--- config.mk ---
export PLATFORM = ihp-sg13g2
export DESIGN_NAME = hash_work_controller
export DESIGN_NICKNAME = d
export VERILOG_FILES = /design/src/rtl/hash_ctrl_pkg.sv /design/src/rtl/golden_fifo.sv /design/src/rtl/hash_work_controller.sv
export SDC_FILE = /design/constraint.sdc
export NUM_CORES = 1
export LEC_CHECK = 0
export BUFFER_PORTS_ARGS = -buffer_cell sg13g2_buf_2
export CAP_MARGIN = 5
export CORE_MARGIN = 22
export CORE_UTILIZATION = 52
export DETAILED_ROUTE_END_ITERATION = 8
export GPL_TIMING_DRIVEN = 0
export PLACE_DENSITY = 0.91
export SKIP_LAST_GASP = 1
export SYNTH_ARGS = -nofsm -noshare
export SYNTH_HDL_FRONTEND = slang
export SYNTH_SLANG_ARGS = --single-unit
--- constraint.sdc ---
create_clock -name hash_clk -period 1.8 [get_ports hash_clk]
set_input_delay 0.27 -clock hash_clk [delete_from_list [all_inputs] [get_ports hash_clk]]
set_output_delay 0.27 -clock hash_clk [all_outputs]
set_load 0.1 [all_outputs]
--- src/rtl/hash_ctrl_pkg.sv ---
// -----------------------------------------------------------------------------
// hash_ctrl_pkg
// Shared widths, the default golden-ticket word and the controller state type
// for hash_work_controller and its golden nonce FIFO.
// -----------------------------------------------------------------------------
package hash_ctrl_pkg;

    localparam int NONCE_W    = 32;
    localparam int MIDSTATE_W = 256;
    localparam int DATA_W     = 96;

    // Final hash word that marks a golden ticket.
    localparam logic [NONCE_W-1:0] DEFAULT_GOLDEN_TARGET = 32'hA41F32E7;

    typedef enum logic [1:0] {
        IDLE = 2'd0,
        FILL = 2'd1,
        RUN  = 2'd2,
        DONE = 2'd3
    } ctrl_state_t;

endpackage

--- src/rtl/golden_fifo.sv ---
// -----------------------------------------------------------------------------
// golden_fifo
// Small first-word-fall-through FIFO holding golden nonces for the comm block.
//
// Ports:
//   i_clk, i_rst_n   clock, asynchronous active-low reset
//   i_push, i_data   write request and data
//   i_pop            read request (ignored while empty)
//   o_valid, o_data  head entry (o_data reads 0 while empty)
//   o_full, o_empty  occupancy flags
//
// A push into a full FIFO is accepted only when a pop happens in the same
// cycle; otherwise it is discarded and the caller accounts for the loss.
// -----------------------------------------------------------------------------
module golden_fifo #(
    parameter int DEPTH = 4,
    parameter int WIDTH = 32
) (
    input  logic             i_clk,
    input  logic             i_rst_n,
    input  logic             i_push,
    input  logic [WIDTH-1:0] i_data,
    input  logic             i_pop,
    output logic             o_valid,
    output logic [WIDTH-1:0] o_data,
    output logic             o_full,
    output logic             o_empty
);

    localparam int AW = (DEPTH > 1) ? $clog2(DEPTH) : 1;

    logic [WIDTH-1:0] r_mem [DEPTH];
    // One extra pointer bit distinguishes full from empty.
    logic [AW:0]      r_wr_ptr;
    logic [AW:0]      r_rd_ptr;
    logic             w_do_pop;
    logic             w_do_push;

    assign o_empty   = (r_wr_ptr == r_rd_ptr);
    assign o_full    = (r_wr_ptr[AW] != r_rd_ptr[AW]) &&
                       (r_wr_ptr[AW-1:0] == r_rd_ptr[AW-1:0]);
    assign w_do_pop  = i_pop && !o_empty;
    assign w_do_push = i_push && (!o_full || w_do_pop);

    assign o_valid = !o_empty;
    assign o_data  = o_empty ? '0 : r_mem[r_rd_ptr[AW-1:0]];

    always_ff @(posedge i_clk) begin
        if (w_do_push) begin
            r_mem[r_wr_ptr[AW-1:0]] <= i_data;
        end
    end

    always_ff @(posedge i_clk or negedge i_rst_n) begin
        if (!i_rst_n) begin
            r_wr_ptr <= '0;
            r_rd_ptr <= '0;
        end else begin
            if (w_do_push) begin
                r_wr_ptr <= r_wr_ptr + (AW+1)'(1);
            end
            if (w_do_pop) begin
                r_rd_ptr <= r_rd_ptr + (AW+1)'(1);
            end
        end
    end

endmodule

--- src/rtl/hash_work_controller.sv ---
// -----------------------------------------------------------------------------
// hash_work_controller
// Sequences one double-SHA256 pipeline over a nonce range: loads the work,
// issues nonces, skips hash words during the pipeline fill, attributes each
// later hash word to its nonce and queues golden tickets in a FIFO.
//
// Ports:
//   hash_clk, reset_n                  clock, asynchronous active-low reset
//   work_valid, work_*                 new work strobe and contents
//   hasher_midstate/data/nonce         registered pipeline inputs
//   hash_word                          final hash word from the pipeline
//   golden_valid/nonce, golden_ready   FWFT golden nonce output
//   busy, exhausted                    FILL/RUN, DONE status
//   dropped_count                      saturating count of lost golden nonces
//   work_pending                       second work slot occupied
//
// Build option: HASH_WORK_QUEUE_EN - work arriving while busy waits in a
// pending slot and starts when the current range finishes, instead of
// aborting the current range.
// -----------------------------------------------------------------------------
module hash_work_controller
    import hash_ctrl_pkg::*;
#(
    parameter int                 PIPE_LATENCY  = 254,
    parameter logic [NONCE_W-1:0] GOLDEN_TARGET = DEFAULT_GOLDEN_TARGET,
    parameter int                 FIFO_DEPTH    = 4
) (
    input  logic                  hash_clk,
    input  logic                  reset_n,
    input  logic                  work_valid,
    input  logic [MIDSTATE_W-1:0] work_midstate,
    input  logic [DATA_W-1:0]     work_data,
    input  logic [NONCE_W-1:0]    work_nonce_start,
    input  logic [NONCE_W-1:0]    work_nonce_end,
    output logic [MIDSTATE_W-1:0] hasher_midstate,
    output logic [DATA_W-1:0]     hasher_data,
    output logic [NONCE_W-1:0]    hasher_nonce,
    input  logic [NONCE_W-1:0]    hash_word,
    output logic                  golden_valid,
    output logic [NONCE_W-1:0]    golden_nonce,
    input  logic                  golden_ready,
    output logic                  busy,
    output logic                  exhausted,
    output logic [7:0]            dropped_count,
    output logic                  work_pending
);

    localparam int FILL_W = (PIPE_LATENCY > 1) ? $clog2(PIPE_LATENCY) : 1;

    ctrl_state_t            r_state;
    ctrl_state_t            w_state_next;
    logic [MIDSTATE_W-1:0]  r_midstate;
    logic [DATA_W-1:0]      r_data;
    logic [NONCE_W-1:0]     r_issue_nonce;
    logic [NONCE_W-1:0]     r_check_nonce;
    logic [NONCE_W-1:0]     r_end_nonce;
    logic [FILL_W-1:0]      r_fill_cnt;
    logic [7:0]             r_dropped;

    logic                   w_busy;
    logic                   w_fill_last;
    logic                   w_check_last;
    logic                   w_load;
    logic                   w_accept;
    logic                   w_load_pend;
    logic [MIDSTATE_W-1:0]  w_ld_midstate;
    logic [DATA_W-1:0]      w_ld_data;
    logic [NONCE_W-1:0]     w_ld_start;
    logic [NONCE_W-1:0]     w_ld_end;

    logic                   w_push;
    logic                   w_pop;
    logic                   w_fifo_full;
    logic                   w_fifo_empty;

    assign w_busy       = (r_state == FILL) || (r_state == RUN);
    assign w_fill_last  = (r_state == FILL) &&
                          (r_fill_cnt == FILL_W'(PIPE_LATENCY - 1));
    // The nonce equal to end is the last one whose hash is checked.
    assign w_check_last = (r_state == RUN) && (r_check_nonce == r_end_nonce);

`ifdef HASH_WORK_QUEUE_EN
    logic                   r_pend_valid;
    logic [MIDSTATE_W-1:0]  r_pend_midstate;
    logic [DATA_W-1:0]      r_pend_data;
    logic [NONCE_W-1:0]     r_pend_start;
    logic [NONCE_W-1:0]     r_pend_end;
    logic                   w_store;

    // A finishing range hands over to the pending work; with the slot empty,
    // work arriving on the final check starts directly rather than parking.
    assign w_load_pend = w_check_last && r_pend_valid;
    assign w_accept    = work_valid && (!w_busy || (w_check_last && !r_pend_valid));
    assign w_store     = work_valid && w_busy && !w_accept;

    assign w_ld_midstate = w_load_pend ? r_pend_midstate : work_midstate;
    assign w_ld_data     = w_load_pend ? r_pend_data     : work_data;
    assign w_ld_start    = w_load_pend ? r_pend_start    : work_nonce_start;
    assign w_ld_end      = w_load_pend ? r_pend_end      : work_nonce_end;

    always_ff @(posedge hash_clk or negedge reset_n) begin
        if (!reset_n) begin
            r_pend_valid    <= 1'b0;
            r_pend_midstate <= '0;
            r_pend_data     <= '0;
            r_pend_start    <= '0;
            r_pend_end      <= '0;
        end else begin
            if (w_store) begin
                r_pend_valid    <= 1'b1;
                r_pend_midstate <= work_midstate;
                r_pend_data     <= work_data;
                r_pend_start    <= work_nonce_start;
                r_pend_end      <= work_nonce_end;
            end else if (w_load_pend) begin
                r_pend_valid <= 1'b0;
            end
        end
    end

    assign work_pending = r_pend_valid;
`else
    // New work always restarts the controller; results still in flight for
    // the old range drain out during the new FILL.
    assign w_load_pend   = 1'b0;
    assign w_accept      = work_valid;
    assign w_ld_midstate = work_midstate;
    assign w_ld_data     = work_data;
    assign w_ld_start    = work_nonce_start;
    assign w_ld_end      = work_nonce_end;
    assign work_pending  = 1'b0;
`endif

    assign w_load = w_accept || w_load_pend;

    // ---------------- state machine ----------------
    always_ff @(posedge hash_clk or negedge reset_n) begin
        if (!reset_n) begin
            r_state <= IDLE;
        end else begin
            r_state <= w_state_next;
        end
    end

    always_comb begin
        w_state_next = r_state;
        unique case (r_state)
            IDLE: w_state_next = IDLE;
            FILL: if (w_fill_last)  w_state_next = RUN;
            RUN:  if (w_check_last) w_state_next = DONE;
            DONE: w_state_next = DONE;
            default: w_state_next = IDLE;
        endcase
        if (w_load) begin
            w_state_next = FILL;
        end
    end

    // ---------------- datapath ----------------
    always_ff @(posedge hash_clk or negedge reset_n) begin
        if (!reset_n) begin
            r_midstate    <= '0;
            r_data        <= '0;
            r_issue_nonce <= '0;
            r_check_nonce <= '0;
            r_end_nonce   <= '0;
            r_fill_cnt    <= '0;
        end else if (w_load) begin
            r_midstate    <= w_ld_midstate;
            r_data        <= w_ld_data;
            r_issue_nonce <= w_ld_start;
            r_check_nonce <= w_ld_start;
            r_end_nonce   <= w_ld_end;
            r_fill_cnt    <= '0;
        end else begin
            // Issuing runs through FILL too, so short ranges finish issuing
            // before the first result even appears.
            if (w_busy && (r_issue_nonce != r_end_nonce)) begin
                r_issue_nonce <= r_issue_nonce + NONCE_W'(1);
            end
            if (r_state == FILL) begin
                r_fill_cnt <= r_fill_cnt + FILL_W'(1);
            end
            if ((r_state == RUN) && !w_check_last) begin
                r_check_nonce <= r_check_nonce + NONCE_W'(1);
            end
        end
    end

    assign hasher_midstate = r_midstate;
    assign hasher_data     = r_data;
    assign hasher_nonce    = r_issue_nonce;
    assign busy            = w_busy;
    assign exhausted       = (r_state == DONE);

    // ---------------- golden tickets ----------------
    assign w_push = (r_state == RUN) && (hash_word == GOLDEN_TARGET);
    assign w_pop  = golden_ready && golden_valid;

    golden_fifo #(
        .DEPTH (FIFO_DEPTH),
        .WIDTH (NONCE_W)
    ) u_golden_fifo (
        .i_clk   (hash_clk),
        .i_rst_n (reset_n),
        .i_push  (w_push),
        .i_data  (r_check_nonce),
        .i_pop   (w_pop),
        .o_valid (golden_valid),
        .o_data  (golden_nonce),
        .o_full  (w_fifo_full),
        .o_empty (w_fifo_empty)
    );

    // A full FIFO still takes a push when the head leaves in the same cycle.
    always_ff @(posedge hash_clk or negedge reset_n) begin
        if (!reset_n) begin
            r_dropped <= '0;
        end else if (w_push && w_fifo_full && !w_pop && (r_dropped != 8'hFF)) begin
            r_dropped <= r_dropped + 8'd1;
        end
    end

    assign dropped_count = r_dropped;

endmodule

Yosys cells after proc, flatten, opt, wreduce, memory -nomap -nowiden
Memory sizes are Yosys's and may differ from the RTL's.
Cells that the tools add are included.
{ "word_totals": {"ram_bits": 128, "mem_count": 1, "wordCells": 66, "ff_bits": 472, "output_inout_bits": 428} }
{ "memory_table": {"columns": ["memory", "depth", "width", "rd", "rd_ports_with_merged_regs", "write_ports", "line_no", "text"], "rows": [
  ["u_golden_fifo.r_mem", 4, 32, 1, 0, 1, "golden_fifo.sv:32", "logic [WIDTH-1:0] r_mem [DEPTH];"]
]} }
{ "classes": {"n_mux": 13, "addsub": 6, "n_eq_ne": 13, "n_reduce_logical": 23} }
{ "ops": {"columns": ["cell", "n"], "rows": [
  ["$mux 32", 5],
  ["$add 32x1->32 const B", 2],
  ["$eq 32x32->1", 1],
  ["$eq 32x32->1 const B", 1],
  ["$ne 32x32->1", 1],
  ["$add 8x1->8 const B", 2],
  ["$mux 8", 2],
  ["$logic_and 1x1->1", 12],
  ["$eq 8x8->1 const B", 1],
  ["$ne 8x8->1 const B", 1],
  ["$pmux 2 s4", 1],
  ["$add 3x1->3 const B", 2],
  ["$mux 2", 3],
  ["$ne 3x3->1 const B", 2],
  ["$reduce_bool 2->1", 3],
  ["$eq 2x2->1 const B", 2],
  ["$logic_not 1->1", 4],
  ["$eq 3x3->1", 1],
  ["$eq 2x1->1 const B", 1],
  ["$eq 2x2->1", 1],
  ["$logic_not 2->1", 1],
  ["$logic_or 1x1->1", 2],
  ["$mux 1", 2],
  ["$reduce_and 2->1", 1],
  ["$ne 1x1->1", 1]
]} }

Logic depth before layout (Yosys ltp)
Gate-level depths: netlist of run 1.
{ "logic_depth": {"depth_word": 8, "mapped_depth": 10} }

Modules after synthesis
Synthesis of run 1 repeated with hierarchy kept, for this count alone.
{ "unflattened": {"hier_cells": 1751, "area_unflattened_um2": 47198.0} }
{ "modules_own_cells": {"columns": ["mod", "area_each_um2", "instances", "cells_per_inst"], "rows": [
  ["hash_work_controller", 35692.9, 1, 1369],
  ["golden_fifo", 11505.1, 1, 382]
]} }

Worst setup path after synthesis of run 1
OpenSTA, ideal clock, no wires.
{ "synth_timing": {"path_kind": "register to output", "start": "register u_golden_fifo.r_rd_ptr[0]", "end": "output golden_nonce[22]", "n_path_buf": 3, "path_slack_ns": -0.035, "arrival_ns": 1.565, "path_stages_with_launch": 8, "cell_sequence": "dfrbpq_1 buf_2 xor2_1 nor2_1 nand2_1 buf_1 buf_1 and2_1"} }
{ "synth_via": {"elab_chain_len": 2, "word_cells_on_any_way": 3, "classes_between": "eq/ne: 1; mux: 1; memory: 1"} }
{ "synth_rtl": {"columns": ["element", "line_no", "text"], "rows": [
  ["start, declared", "golden_fifo.sv:35", "logic [AW:0] r_rd_ptr;"],
  ["start signal, assigned", "golden_fifo.sv:63", "r_rd_ptr <= r_rd_ptr + (AW+1)'(1);"],
  ["$mem_v2 4x32 / $eq 3x3->1 (equally long branches)", null, null],
  ["$mux 32 (*)", "golden_fifo.sv:46", "assign o_data = o_empty ? '0 : r_mem[r_rd_ptr[AW-1:0]];"],
  ["end, declared", "hash_work_controller.sv:40", "output logic [NONCE_W-1:0] golden_nonce,"]
]} }
Mark *: on every way between the ends. The rest lies on a longest branch, timed or not.

Final worst setup path of run 1
{ "layout_timing": {"start": "register r_check_nonce[4]", "end": "register r_check_nonce[14]"} }
{ "layout_via": {"elab_chain_len": 5, "word_cells_on_any_way": 8, "classes_between": "add/sub: 1; eq/ne: 1; mux: 2; reduce/logical: 4"} }
{ "layout_rtl": {"columns": ["element", "line_no", "text"], "rows": [
  ["start, declared", "hash_work_controller.sv:55", "logic [NONCE_W-1:0] r_check_nonce;"],
  ["start signal, assigned", "hash_work_controller.sv:172", "r_check_nonce <= w_ld_start;"],
  ["start signal, assigned", "hash_work_controller.sv:185", "r_check_nonce <= r_check_nonce + NONCE_W'(1);"],
  ["parallel branches: the longest is 5 deep, another holds $add 32x1->32", null, null]
]} }
Parallel ways; which one is timed is not known. The select of a mux whose other input is x is not followed.
A chain may end at the register's enable or synchronous reset.

==> metrics.md, run 1 <==
| Metric | Value |
|---|---|
| R2R Path Start | r_check_nonce[4] |
| Tmin final | 2.00 ns |
| Drt total wl | between 150,000 and 200,000 µm |
| Initial Util | a little over half |
| Synth Instances | between 1,500 and 2,000 |
| Synth Area per Inst | 25.2 µm² |
| Worst slew pin tran | 0.345 ns |
| Max-slew violations | 0 |
| Global-route wire length before repair | 223,000 µm |
| Clock Latency Late Sink | 0.35 ns |
| Leakage Power | 2270 nW |
| Layout net count | 3,953 |
| Peak Freq | 501 MHz |
| Iter 0 DRT Violations | between 3,000 and 4,000 |
| Total CTS buffers | 92 |
| RSZ-0062 raised after global routing | true |
| Largest net degree at the start of global routing | 17 |
| Hold Fails Final Rpt | 0 |
| Gpl congestion | 0.706 |
| Worst IR drop on VDD | 8820 µV |
| Area after DPL | 0.0590 mm² |
| Grt ovf | 0 |
| Final core utilization | 74.5% |
| HPWL after DPL | 131,000 µm |
| Post-Synthesis Cell Area | 0.0487 mm² |
| Number of global-route vias before repair | 22,445 |
| Non-Filler Instances | 3,506 |
| Startpoint types | register |
| DIE AREA | 0.123 mm² |
| H-tree levels | 4 |
| Placed cells | 3,132 |
| Hold Crit Class | in -> reg |
| Longest Clk Path Bufs | 3 |
| Dpl ws | -0.746 ns |
| Worst Path Required | 2.02 ns |
| Clock Skew | 0.0227 ns |
| Post-Layout Inst Area | ~0.069 mm² |
| Max transition margin | 86.2% |
| RR Endpoint | r_check_nonce[14] |
| Buffers on Ports | 876 |
| Max-Cap Viols | 0 |
| Register area share after synthesis | between 60% and 70% |
| Tcrit/Tclk final | 111% |
| Final Setup Violations | 31 |
| Status | finished, violations left |
| Core Rows | 80 |
| Die W | 350 µm |
| Drt pass-1 iters | 5 |
| Io pins | 880 |
| Worst r2r path cells | 11 |
| Library cells used by synthesis | 34 |
| Max-fanout violation count | 1 |
| Synth-to-Final Area Change | 41.3% |
| Share of layout cells above drive strength 1 | 33.8% |
| Worst-path maximum fanout | 8 |
| CTS tree | done |
| Initial antenna violation count | 5 |
| Vias/cell | 7.57 |
| CP endpoint kind | register |
| Via count | roughly 27,000 |
| Kind of critical path | reg -> reg |
| Core box area | 0.0925 mm² |
| Ys flop type | dfrbpq_1 |
| Hold Path Stages | 2 |
| Hold wc startpoint | work_midstate[180] |
| Tapcells | 0 |
| CP arrival | 2.22 ns |
| Internal reg-to-reg setup slack | -0.20 ns |
| Failing checks | max-fanout violations, negative setup slack |
| Gr usage total | between 15 and 20% |
| Wire per inst | 55.7 µm |
| Antenna-violating nets left | 0 |
| Flops & latches, synth | 600 |
| Height of the chip | 350 µm |
| Pwr/cell area | 587 mW/mm² |
| Clock sink total | 600 |
| DRC | 0 |
| WHS Endpoint | hasher_midstate[180] |
| Setup ws final | -0.197 ns |
| Clock Root Buffer | buf_16 |
| Yosys warnings | 1 |
| Worst-path clk slew | about 0.030 ns |
[routing by layer]
layer	vias to the layer above	track usage [%]	wire length, µm
Metal1	10367	-	-
Metal2	13251	39.7	88200
Metal3	2730	26.1	76700
Metal4	202	3.07	28200
Metal5	-	0.570	2160
[area by class of cell]
cell class | instances | area [µm²]
fill | 3014 | 23600
buffer | 180 | 2350
inverter | 26 | 143
tie | 129 | 936
clock buffer | 97 | 4400
timing repair buffer | 1352 | 14500
sequential | 600 | 29400
multi-input combinational | 1120 | 17100
antenna | 2 | 10.9
[through the flow]
stage | hold WS (ns) | power [mW] | setup TNS [ns]
2_1_floorplan | 0.266 | 24.7 | 0
3_3_place_gp | 0.276 | 26.9 | -1870.47
3_5_place_dp | 0.287 | 26.9 | -119.99
4_1_cts | 0.0520 | 38.9 | -0.00294
5_1_grt | -0.0327 | 40.9 | -5.05
6_report | 0.116 | 40.4 | -2.02
[where the power goes]
group          internal, mW  switching, mW  total (mW)
sequential             19.0          0.612        19.6
combinational          2.97           5.46        8.44
clock                  7.83           4.53        12.4
[critical path, cell delays in order (launching register included)]
cell      delay [ns]
dfrbpq_1        0.17
buf_4           0.10
buf_1           0.23
xor2_1          0.17
nor4_2          0.24
and4_1          0.22
buf_4           0.12
nand2_2         0.13
buf_2           0.13
buf_2           0.14
a21oi_1         0.14
nor4_2          0.09
[cells in the mapped netlist (all sizes together) (18+ instances only)]
cell,number,area share (%)
xor2,55,1.6
buf,188,4.7
dfrbpq,600,60
nand3,38,0.71
and2,48,0.89
mux4,32,2.5
a21oi,62,1.2
nand2,29,0.44
mux2,533,20
inv,26,0.29
nor3,28,0.60
nor4,26,0.74
a221oi,18,0.54
nor2,64,0.95
xnor2,61,1.8
and4,24,0.71
nand4,39,0.87
[layout by cell type (no fill, tap or decap), drive strengths merged]
cell,instances
buf,1388
dfrbpq,600
mux2,533
dlygate4sd3,241
tiehi,128
nor2,64
a21oi,62
xnor2,61
xor2,55
and2,48
nand4,39
nand3,38
mux4,32
nand2,29
nor3,28
inv,26
nor4,26
and4,24
a221oi,18
or2,17
nor2b,16
and3,10
o21ai,9
nand2b,7
antennanp,2
or4,2
a21o,2
tielo,1
[sequential cells by signal (all words and copies together) (netlist names)]
| signal | cells |
|---|---|
| r_end_nonce | 32 |
| hasher_nonce | 32 |
| u_golden_fifo.r_rd_ptr | 3 |
| u_golden_fifo.r_wr_ptr | 3 |
| hasher_data | 96 |
| u_golden_fifo.r_mem | 128 |
| r_state | 2 |
| dropped_count | 8 |
| r_fill_cnt | 8 |
| hasher_midstate | 256 |
| r_check_nonce | 32 |
[repair_timing]
item,CTS,global route
hold buffers,0,241
hold endpoints to repair,0,241
pin swaps,10,21
setup endpoints to repair,241,173
setup buffers,14,29
gates resized for setup,145,75
cloned,0,0
[cells by family (layout without fill, tap and decap cells)]
family                 after synthesis  after routing  share of synthesized area [%]
flip-flops                         600            600                           60.3
multiplexers                       565            565                           22.3
AND/OR/NAND/NOR                    348            348                           7.00
buffers and inverters              214           1655                           4.95
XOR/XNOR                           116            116                           3.45
AO/OA/AOI/OAI                       91             91                           1.91
other                                2            131                         0.0298
[how the worst max path moves through the flow]
stage | startpoint | to | slack (ns)
finish | r_check_nonce[4] | r_check_nonce[14] | -0.20
global route | r_check_nonce[4] | r_check_nonce[25] | -0.16
CTS | u_golden_fifo.r_wr_ptr[1] | golden_nonce[23] | -0.003
detailed placement | work_valid | hasher_midstate[164] | -0.75
global placement | reset_n | hasher_midstate[170] | -4.17
floorplan | hasher_nonce[1] | hasher_nonce[31] | 0.009
Note: power is estimated with default switching activity, not from simulation.
==> run 2, diff against run 1 <==
--- a/config.mk
+++ b/config.mk
@@ -7,8 +7,10 @@
 export LEC_CHECK = 0
 export BUFFER_PORTS_ARGS = -buffer_cell sg13g2_buf_2
 export CAP_MARGIN = 5
+export CELL_PAD_IN_SITES_DETAIL_PLACEMENT = 1
+export CELL_PAD_IN_SITES_GLOBAL_PLACEMENT = 2
 export CORE_MARGIN = 22
-export CORE_UTILIZATION = 52
+export CORE_UTILIZATION = 37
 export DETAILED_ROUTE_END_ITERATION = 8
 export GPL_TIMING_DRIVEN = 0
 export PLACE_DENSITY = 0.91
==> run 2 against run 1 <==
  * The run ends with max-fanout violations unresolved
  * Critical path depth unchanged
  * Non-clock buffer count decreased by 225
  * Utilization down 24 points
  * Count of clock-buffer cells in the layout did not move
  * Setup slack improved by 0.25 ns
  * Critical path type unchanged
  * Largest cell class unchanged
  * Highest routed layer unchanged
==> metrics.md, run 2 (synthesis results as in run 1) <==
| Metric | Value |
|---|---|
| Grt ovf | 0 |
| Total power | 39.1 mW |
| Area after DPL | about 0.059 mm² |
| Tapcells | 0 |
| Final core utilization | 50.0% |
| Max-slew violations | 0 |
| Tmin final | 1.75 ns |
| CP endpoint kind | register |
| Longest Clk Path Bufs | 3 |
| Clock sink total | 600 |
| CP arrival | between 1.5 and 2 ns |
| Antenna-violating nets left | 0 |
| Synth-to-Final Area Change | 33.5% |
| Drt pass-1 iters | 5 |
| HPWL after DPL | between 100,000 and 150,000 µm |
| Leakage Power | 4330 nW |
| Worst path top cell family by delay | buffers and inverters |
| Gr usage total | 12.0% |
| Global-route wire length before repair | 213,000 µm |
| Clock Latency Late Sink | 0.34 ns |
| CTS tree | done |
| Metal2 WL | 80,200 µm |
| Layout net count | 3,728 |
| Slowest-stage cell, CP | dfrbpq_1 |
| Setup ws final | 0.0489 ns |
| Clock Root Buffer | buf_16 |
| Max transition margin | 87.3% |
| Tcrit/Tclk final | a little over nine tenths |
| Worst IR drop on VDD | 7170 µV |
| Iter 0 DRT Violations | 1,103 |
| Core Rows | 95 |
| Startpoint types | register |
| Metal4 WL | ~3500 µm |
| Die W | 407 µm |
| Most frequent cells in the layout | buf_2 (924), dfrbpq_1 (596), mux2_1 (533), buf_1 (246), tiehi (128) |
| Final Setup Violations | 0 |
| Worst Path Required | ~2.0 ns |
| Fillers | 7,994 |
| Max-fanout violation count | 1 |
| Max-Cap Viols | 0 |
| Total CTS buffers | 92 |
| Initial Util | 37.4% |
| Most common cell after layout, fill and taps aside | buf_2 |
| DRC | 0 |
| Hold Fails Final Rpt | 0 |
| Post-Layout Inst Area | about 0.065 mm² |
| Worst-path clk slew | 0.02 ns |
| Max layer used | Metal5 |
| Via count | 20,437 |
| WP buf/inv | 5 |
| Vias/cell | 6.23 |
| Gpl congestion | 0.620 |
| H-tree levels | 4 |
| Area of the multi-input gates | 0.0170 mm² |
| Share of layout cells above drive strength 1 | 36.0% |
| Hold Crit Class | in -> reg |
| Largest stage delay on the critical path | 0.17 ns |
| Metal3 wire len | 74,900 µm |
| Pwr/cell area | approximately 600 mW/mm² |
| Largest net degree at the start of global routing | 17 |
| Antenna cells | 0 |
| Wire per inst | 48.6 µm |
| Largest register FFs | about 260 |
| Clock Skew | 0.0130 ns |
| Status | finished, violations left |
| Kind of critical path | reg -> reg |
| Setup TNS | 0 ns |
| Number of global-route vias before repair | 21,983 |
| DIE AREA | approximately 0.17 mm² |
| Core box area | 0.130 mm² |
| Drt total wl | 159,000 µm |
| Failing checks | max-fanout violations |
| Cell repeated most along the worst path | buf_8 |
| Storage element area | 0.0294 mm² |
| Buffers on Ports | 876 |
| Height of the chip | around 410 µm |
| Io pins | 880 |
| CP Cell Sequence | buf_4 > buf_2 > and2_1 > and4_1 > buf_1 > nand4_1 > a21oi_2 > buf_8 > buf_8 > mux2_1 > a221oi_1 |
| Initial antenna violation count | 1 |
| Dpl ws | -0.719 ns |
| Worst slew pin tran | 0.318 ns |
| Peak Freq | 571 MHz |
| Worst-path maximum fanout | 8 |
## run 2: cell types whose count changed in the layout (fill, tap and decap cells not counted), moves of 5 or more
cell / previous run / this run
buf_4: 57 / 44
buf_1: 259 / 246
buf_2: 907 / 924
nor4_1: 9 / 14
buf_8: 49 / 55
dlygate4sd3_1: 241 / 23
nor4_2: 17 / 12
## run 2: layout make-up
| class | instances | share of cell area, % |
|---|---|---|
| inverters | 26 | 0.220 |
| repair buffers | 1124 | 16.7 |
| clock buffers | 97 | 6.76 |
| tie cells | 129 | 1.44 |
| flip-flops and latches | 600 | 45.2 |
| plain buffers | 183 | 3.52 |
| multi-input cells | 1120 | 26.2 |
## run 2: what timing repair did
item	in CTS	in global routing
pin swaps	7	15
endpoints found under the setup margin	236	147
endpoints found under the hold margin	2	21
hold buffers	2	21
gates resized for setup	151	58
cloned	0	0
setup buffers	13	21
## run 2: layer usage
metal	vias to the layer above	track usage [%]
Metal5	-	0.178
Metal1	9899	-
Metal3	342	20.4
Metal2	10170	27.8
Metal4	26	0.246
## run 2: where the power goes
group	internal (mW)	switching [mW]
Combinational	2.64	5.03
Clock	7.82	4.18
Sequential	19.0	0.456
Total	29.5	9.67
## run 2: worst reg2reg max path: cells and delay by family, from the launching register on
family | cells | stage delay, ns
AOI/OAI and AO/OA | 2 | 0.24
and+or+nand+nor | 3 | 0.49
buffers and inverters | 5 | 0.55
DFF | 1 | 0.17
muxes | 1 | 0.16
## run 2: worst paths after layout
check / from / slack [ns] / to / cells past startpoint
min reg2reg: u_golden_fifo.r_wr_ptr[2] / 0.28 / u_golden_fifo.r_wr_ptr[2] / 1
max in group asynchronous: reset_n / 0.24 / hasher_midstate[53] / 6
min in group asynchronous: reset_n / 0.42 / hasher_nonce[2] / 2
max reg2reg: r_check_nonce[4] / 0.05 / r_check_nonce[22] / 11
max: r_check_nonce[4] / 0.05 / r_check_nonce[22] / 11
min: work_midstate[118] / 0.11 / hasher_midstate[118] / 2
## run 2: stage by stage
step	cells	hold WS, ns
floorplan	2063	0.266
global placement	2939	0.278
detailed placement	3134	0.282
CTS	3241	0.000629
global route	3279	-0.000840
finish	3279	0.112
==> run 3, diff against run 2 <==
--- a/config.mk
+++ b/config.mk
@@ -5,12 +5,13 @@
 export SDC_FILE = /design/constraint.sdc
 export NUM_CORES = 1
 export LEC_CHECK = 0
+export ABC_AREA = 1
 export BUFFER_PORTS_ARGS = -buffer_cell sg13g2_buf_2
 export CAP_MARGIN = 5
 export CELL_PAD_IN_SITES_DETAIL_PLACEMENT = 1
 export CELL_PAD_IN_SITES_GLOBAL_PLACEMENT = 2
 export CORE_MARGIN = 22
-export CORE_UTILIZATION = 37
+export CORE_UTILIZATION = 35
 export DETAILED_ROUTE_END_ITERATION = 8
 export GPL_TIMING_DRIVEN = 0
 export PLACE_DENSITY = 0.91
@@ -18,3 +19,4 @@
 export SYNTH_ARGS = -nofsm -noshare
 export SYNTH_HDL_FRONTEND = slang
 export SYNTH_SLANG_ARGS = --single-unit
+export TNS_END_PERCENT = 30
==> run 3 against run 2 <==
  * Synthesized cell count increased by 15%
  * Power increased by 3.7%
  * Synthesized area decreased by 3.3%
  * Largest cell class unchanged
  * Sequential share of layout area increased by 0.96 points
  * Setup slack got worse by 0.72 ns
  * Sequential power about the same
  * Largest power group unchanged
  * The run ends with max-fanout violations, negative setup slack unresolved
==> metrics.md, run 3 <==
| Metric | Value |
|---|---|
| Peak Freq | 405 MHz |
| Drt total wl | between 150,000 and 200,000 µm |
| Via count | 22,024 |
| Tmin final | 2.47 ns |
| H-tree levels | 4 |
| Hold Path Stages | 3 |
| Antenna cells | 0 |
| Max-slew violations | 0 |
| Synth Area per Inst | 21.2 µm² |
| Placed cells | about 3,400 |
| Kind of critical path | reg -> reg |
| Worst-path clk slew | 0.03 ns |
| CP arrival | 2.69 ns |
| Metal2 WL | 88,000 µm |
| WHS | 0.102 ns |
| Largest net degree at the start of global routing | 17 |
| Largest register FFs | 256 |
| Area after DPL | about 0.057 mm² |
| Most frequent cells in the layout | buf_2 (900), dfrbpq_1 (583), mux2_1 (368), buf_1 (326), nand2_1 (218) |
| Drt pass-1 iters | 5 |
| Non-Filler Instances | about 3,600 |
| DRC | 0 |
| Iter 0 DRT Violations | 1,142 |
| Commonest cells in the synthesized netlist | dfrbpq_1 (600), mux2_1 (368), nand2_1 (232) |
| Clock Root Buffer | buf_16 |
| Clock Latency Late Sink | 0.34 ns |
| Metal3 wire len | between 70,000 and 80,000 µm |
| Share of the synthesized area in the top cell type | 62.4% |
| Max transition margin | 82.2% |
| Global-route wire length before repair | 221,000 µm |
| Pwr/cell area | 637 mW/mm² |
| Metal4 WL | 3810 µm |
| Initial Util | 35.4% |
| CP endpoint kind | register |
| Tapcells | 0 |
| Worst r2r path cells | 23 |
| Share of layout cells above drive strength 1 | 32.5% |
| Worst-path maximum fanout | 3 |
| Worst IR drop on VDD | about 11,000 µV |
| Yosys warnings | 1 |
| Post-Layout Inst Area | 0.0638 mm² |
| Number of global-route vias before repair | between 20,000 and 25,000 |
| Clock sink total | 600 |
| Most common cell after layout, fill and taps aside | buf_2 |
| Register area share after synthesis | between 60% and 70% |
| Max-Cap Viols | 0 |
| Vias/cell | just over 6 |
| Flops & latches, synth | 600 |
| Wire per inst | between 40 and 50 µm |
| Layout net count | roughly 4,000 |
| Tcrit/Tclk final | 137% |
| Grt ovf | 0 |
| Status | finished, violations left |
| Failing checks | max-fanout violations, negative setup slack |
| Max-fanout violation count | 1 |
| Total CTS buffers | 92 |
| Hold Crit Class | in -> reg |
| Top-count cell post-synth | dfrbpq_1 |
| Library cells used by synthesis | 33 |
| Worst slew pin tran | 0.447 ns |
| Setup TNS | -12.45 ns |
| Initial antenna violation count | 0 |
| Post-Synthesis Cell Area | 0.0471 mm² |
| Ys flop type | dfrbpq_1 |
| Worst Path Required | slightly above 2 ns |
| HPWL after DPL | 134,000 µm |
| Gpl congestion | between 0.6 and 0.7 |
| Biggest area consumer among synthesized cells | dfrbpq_1 |
| Core Rows | 96 |
| Leakage Power | 4500 nW |
| Io pins | between 800 and 900 |
| Final Setup Violations | 63 |
| Die W | between 400 and 500 µm |
| Antenna-violating nets left | 0 |
| RSZ-0062 raised after global routing | true |
| Startpoint types | register |
| DIE AREA | 0.169 mm² |
| Longest Clk Path Bufs | 3 |
| Height of the chip | between 400 and 500 µm |
| Clock Skew | 0.00747 ns |
| Synth Instances | about 2,200 |
| Gr usage total | 12.1% |
| Main area contributors after synthesis | dfrbpq_1 (62%), mux2_1 (14%), o21ai_1 (4.1%) |
| Hold Fails Final Rpt | 0 |
| CTS tree | done |
| Setup ws final | -0.671 ns |
| Synth-to-Final Area Change | 35.3% |
| Buffers on Ports | between 800 and 900 |
| Core box area | 0.133 mm² |
| Dpl ws | -1.00 ns |
## run 3: worst max-delay path: stages, from the launching register on
cell	delay [ns]
dfrbpq_2	0.19
nand2_2	0.06
nor3_2	0.12
nand4_1	0.11
buf_2	0.11
nor3_2	0.09
nand4_1	0.12
buf_4	0.11
nor3_2	0.11
nand4_1	0.12
buf_2	0.11
nor3_2	0.10
nand4_1	0.11
buf_4	0.11
nor3_2	0.10
nand3_1	0.11
buf_4	0.10
buf_1	0.06
buf_2	0.08
nor2_2	0.08
nand2_2	0.08
nand2_2	0.04
nand3_1	0.09
nand2_1	0.04
## run 3: layout make-up
type / instances / area [µm²]
plain buffers: 152 / 1490
clock buffers: 97 / 4400
fillers: 8587 / 69300
inverters: 162 / 933
multi-input cells: 1295 / 15700
flip-flops and latches: 600 / 29400
tie cells: 129 / 936
repair buffers: 1156 / 10900
## run 3: path summary, 6_finish.rpt
| kind | from | endpoint | slack, ns |
|---|---|---|---|
| min | work_nonce_end[31] | r_end_nonce[31] | 0.10 |
| min reg2reg | dropped_count[4] | dropped_count[4] | 0.29 |
| min in group asynchronous | reset_n | r_fill_cnt[6] | 0.53 |
| max in group asynchronous | reset_n | hasher_midstate[51] | 0.18 |
| max reg2reg | r_check_nonce[0] | r_check_nonce[28] | -0.67 |
| max | r_check_nonce[0] | r_check_nonce[28] | -0.67 |
## run 3: through the flow
stage | utilization [%] | total power [mW]
2_1_floorplan | - | 24.9
3_3_place_gp | 42.1 | 27.6
3_5_place_dp | 43.1 | 27.6
4_1_cts | 47.7 | 40.6
5_1_grt | 47.9 | 41.6
6_report | 47.9 | 40.6
## run 3: what timing repair did
| item | in CTS | in global routing |
|---|---|---|
| setup endpoints to repair | 224 | 308 |
| setup buffers | 91 | 44 |
| pin swaps | 62 | 35 |
| gates resized for setup | 202 | 76 |
| gates cloned | 0 | 0 |
| hold buffers | 0 | 0 |
## run 3: logic make-up (layout without fill, tap and decap cells)
logic type	after synthesis	in the layout	share of synthesized area, %
other cells	2	129	0.0308
xor+xnor	74	74	2.28
buf+inv	332	1567	4.81
compound gates	391	391	8.15
simple gates	462	462	8.21
mux	368	368	14.2
flops	600	600	62.4
## run 3: per-layer routing
metal	global-route usage [%]	share of wire, %
Metal2	30.1	54
Metal3	19.0	43
Metal4	0.264	2.3
Metal5	0.0717	0.20
## run 3: power breakdown
group	switching (mW)	internal [mW]
Combinational	6.39	2.76
Sequential	0.464	19.0
Clock	4.15	7.82
Total	11.0	29.6
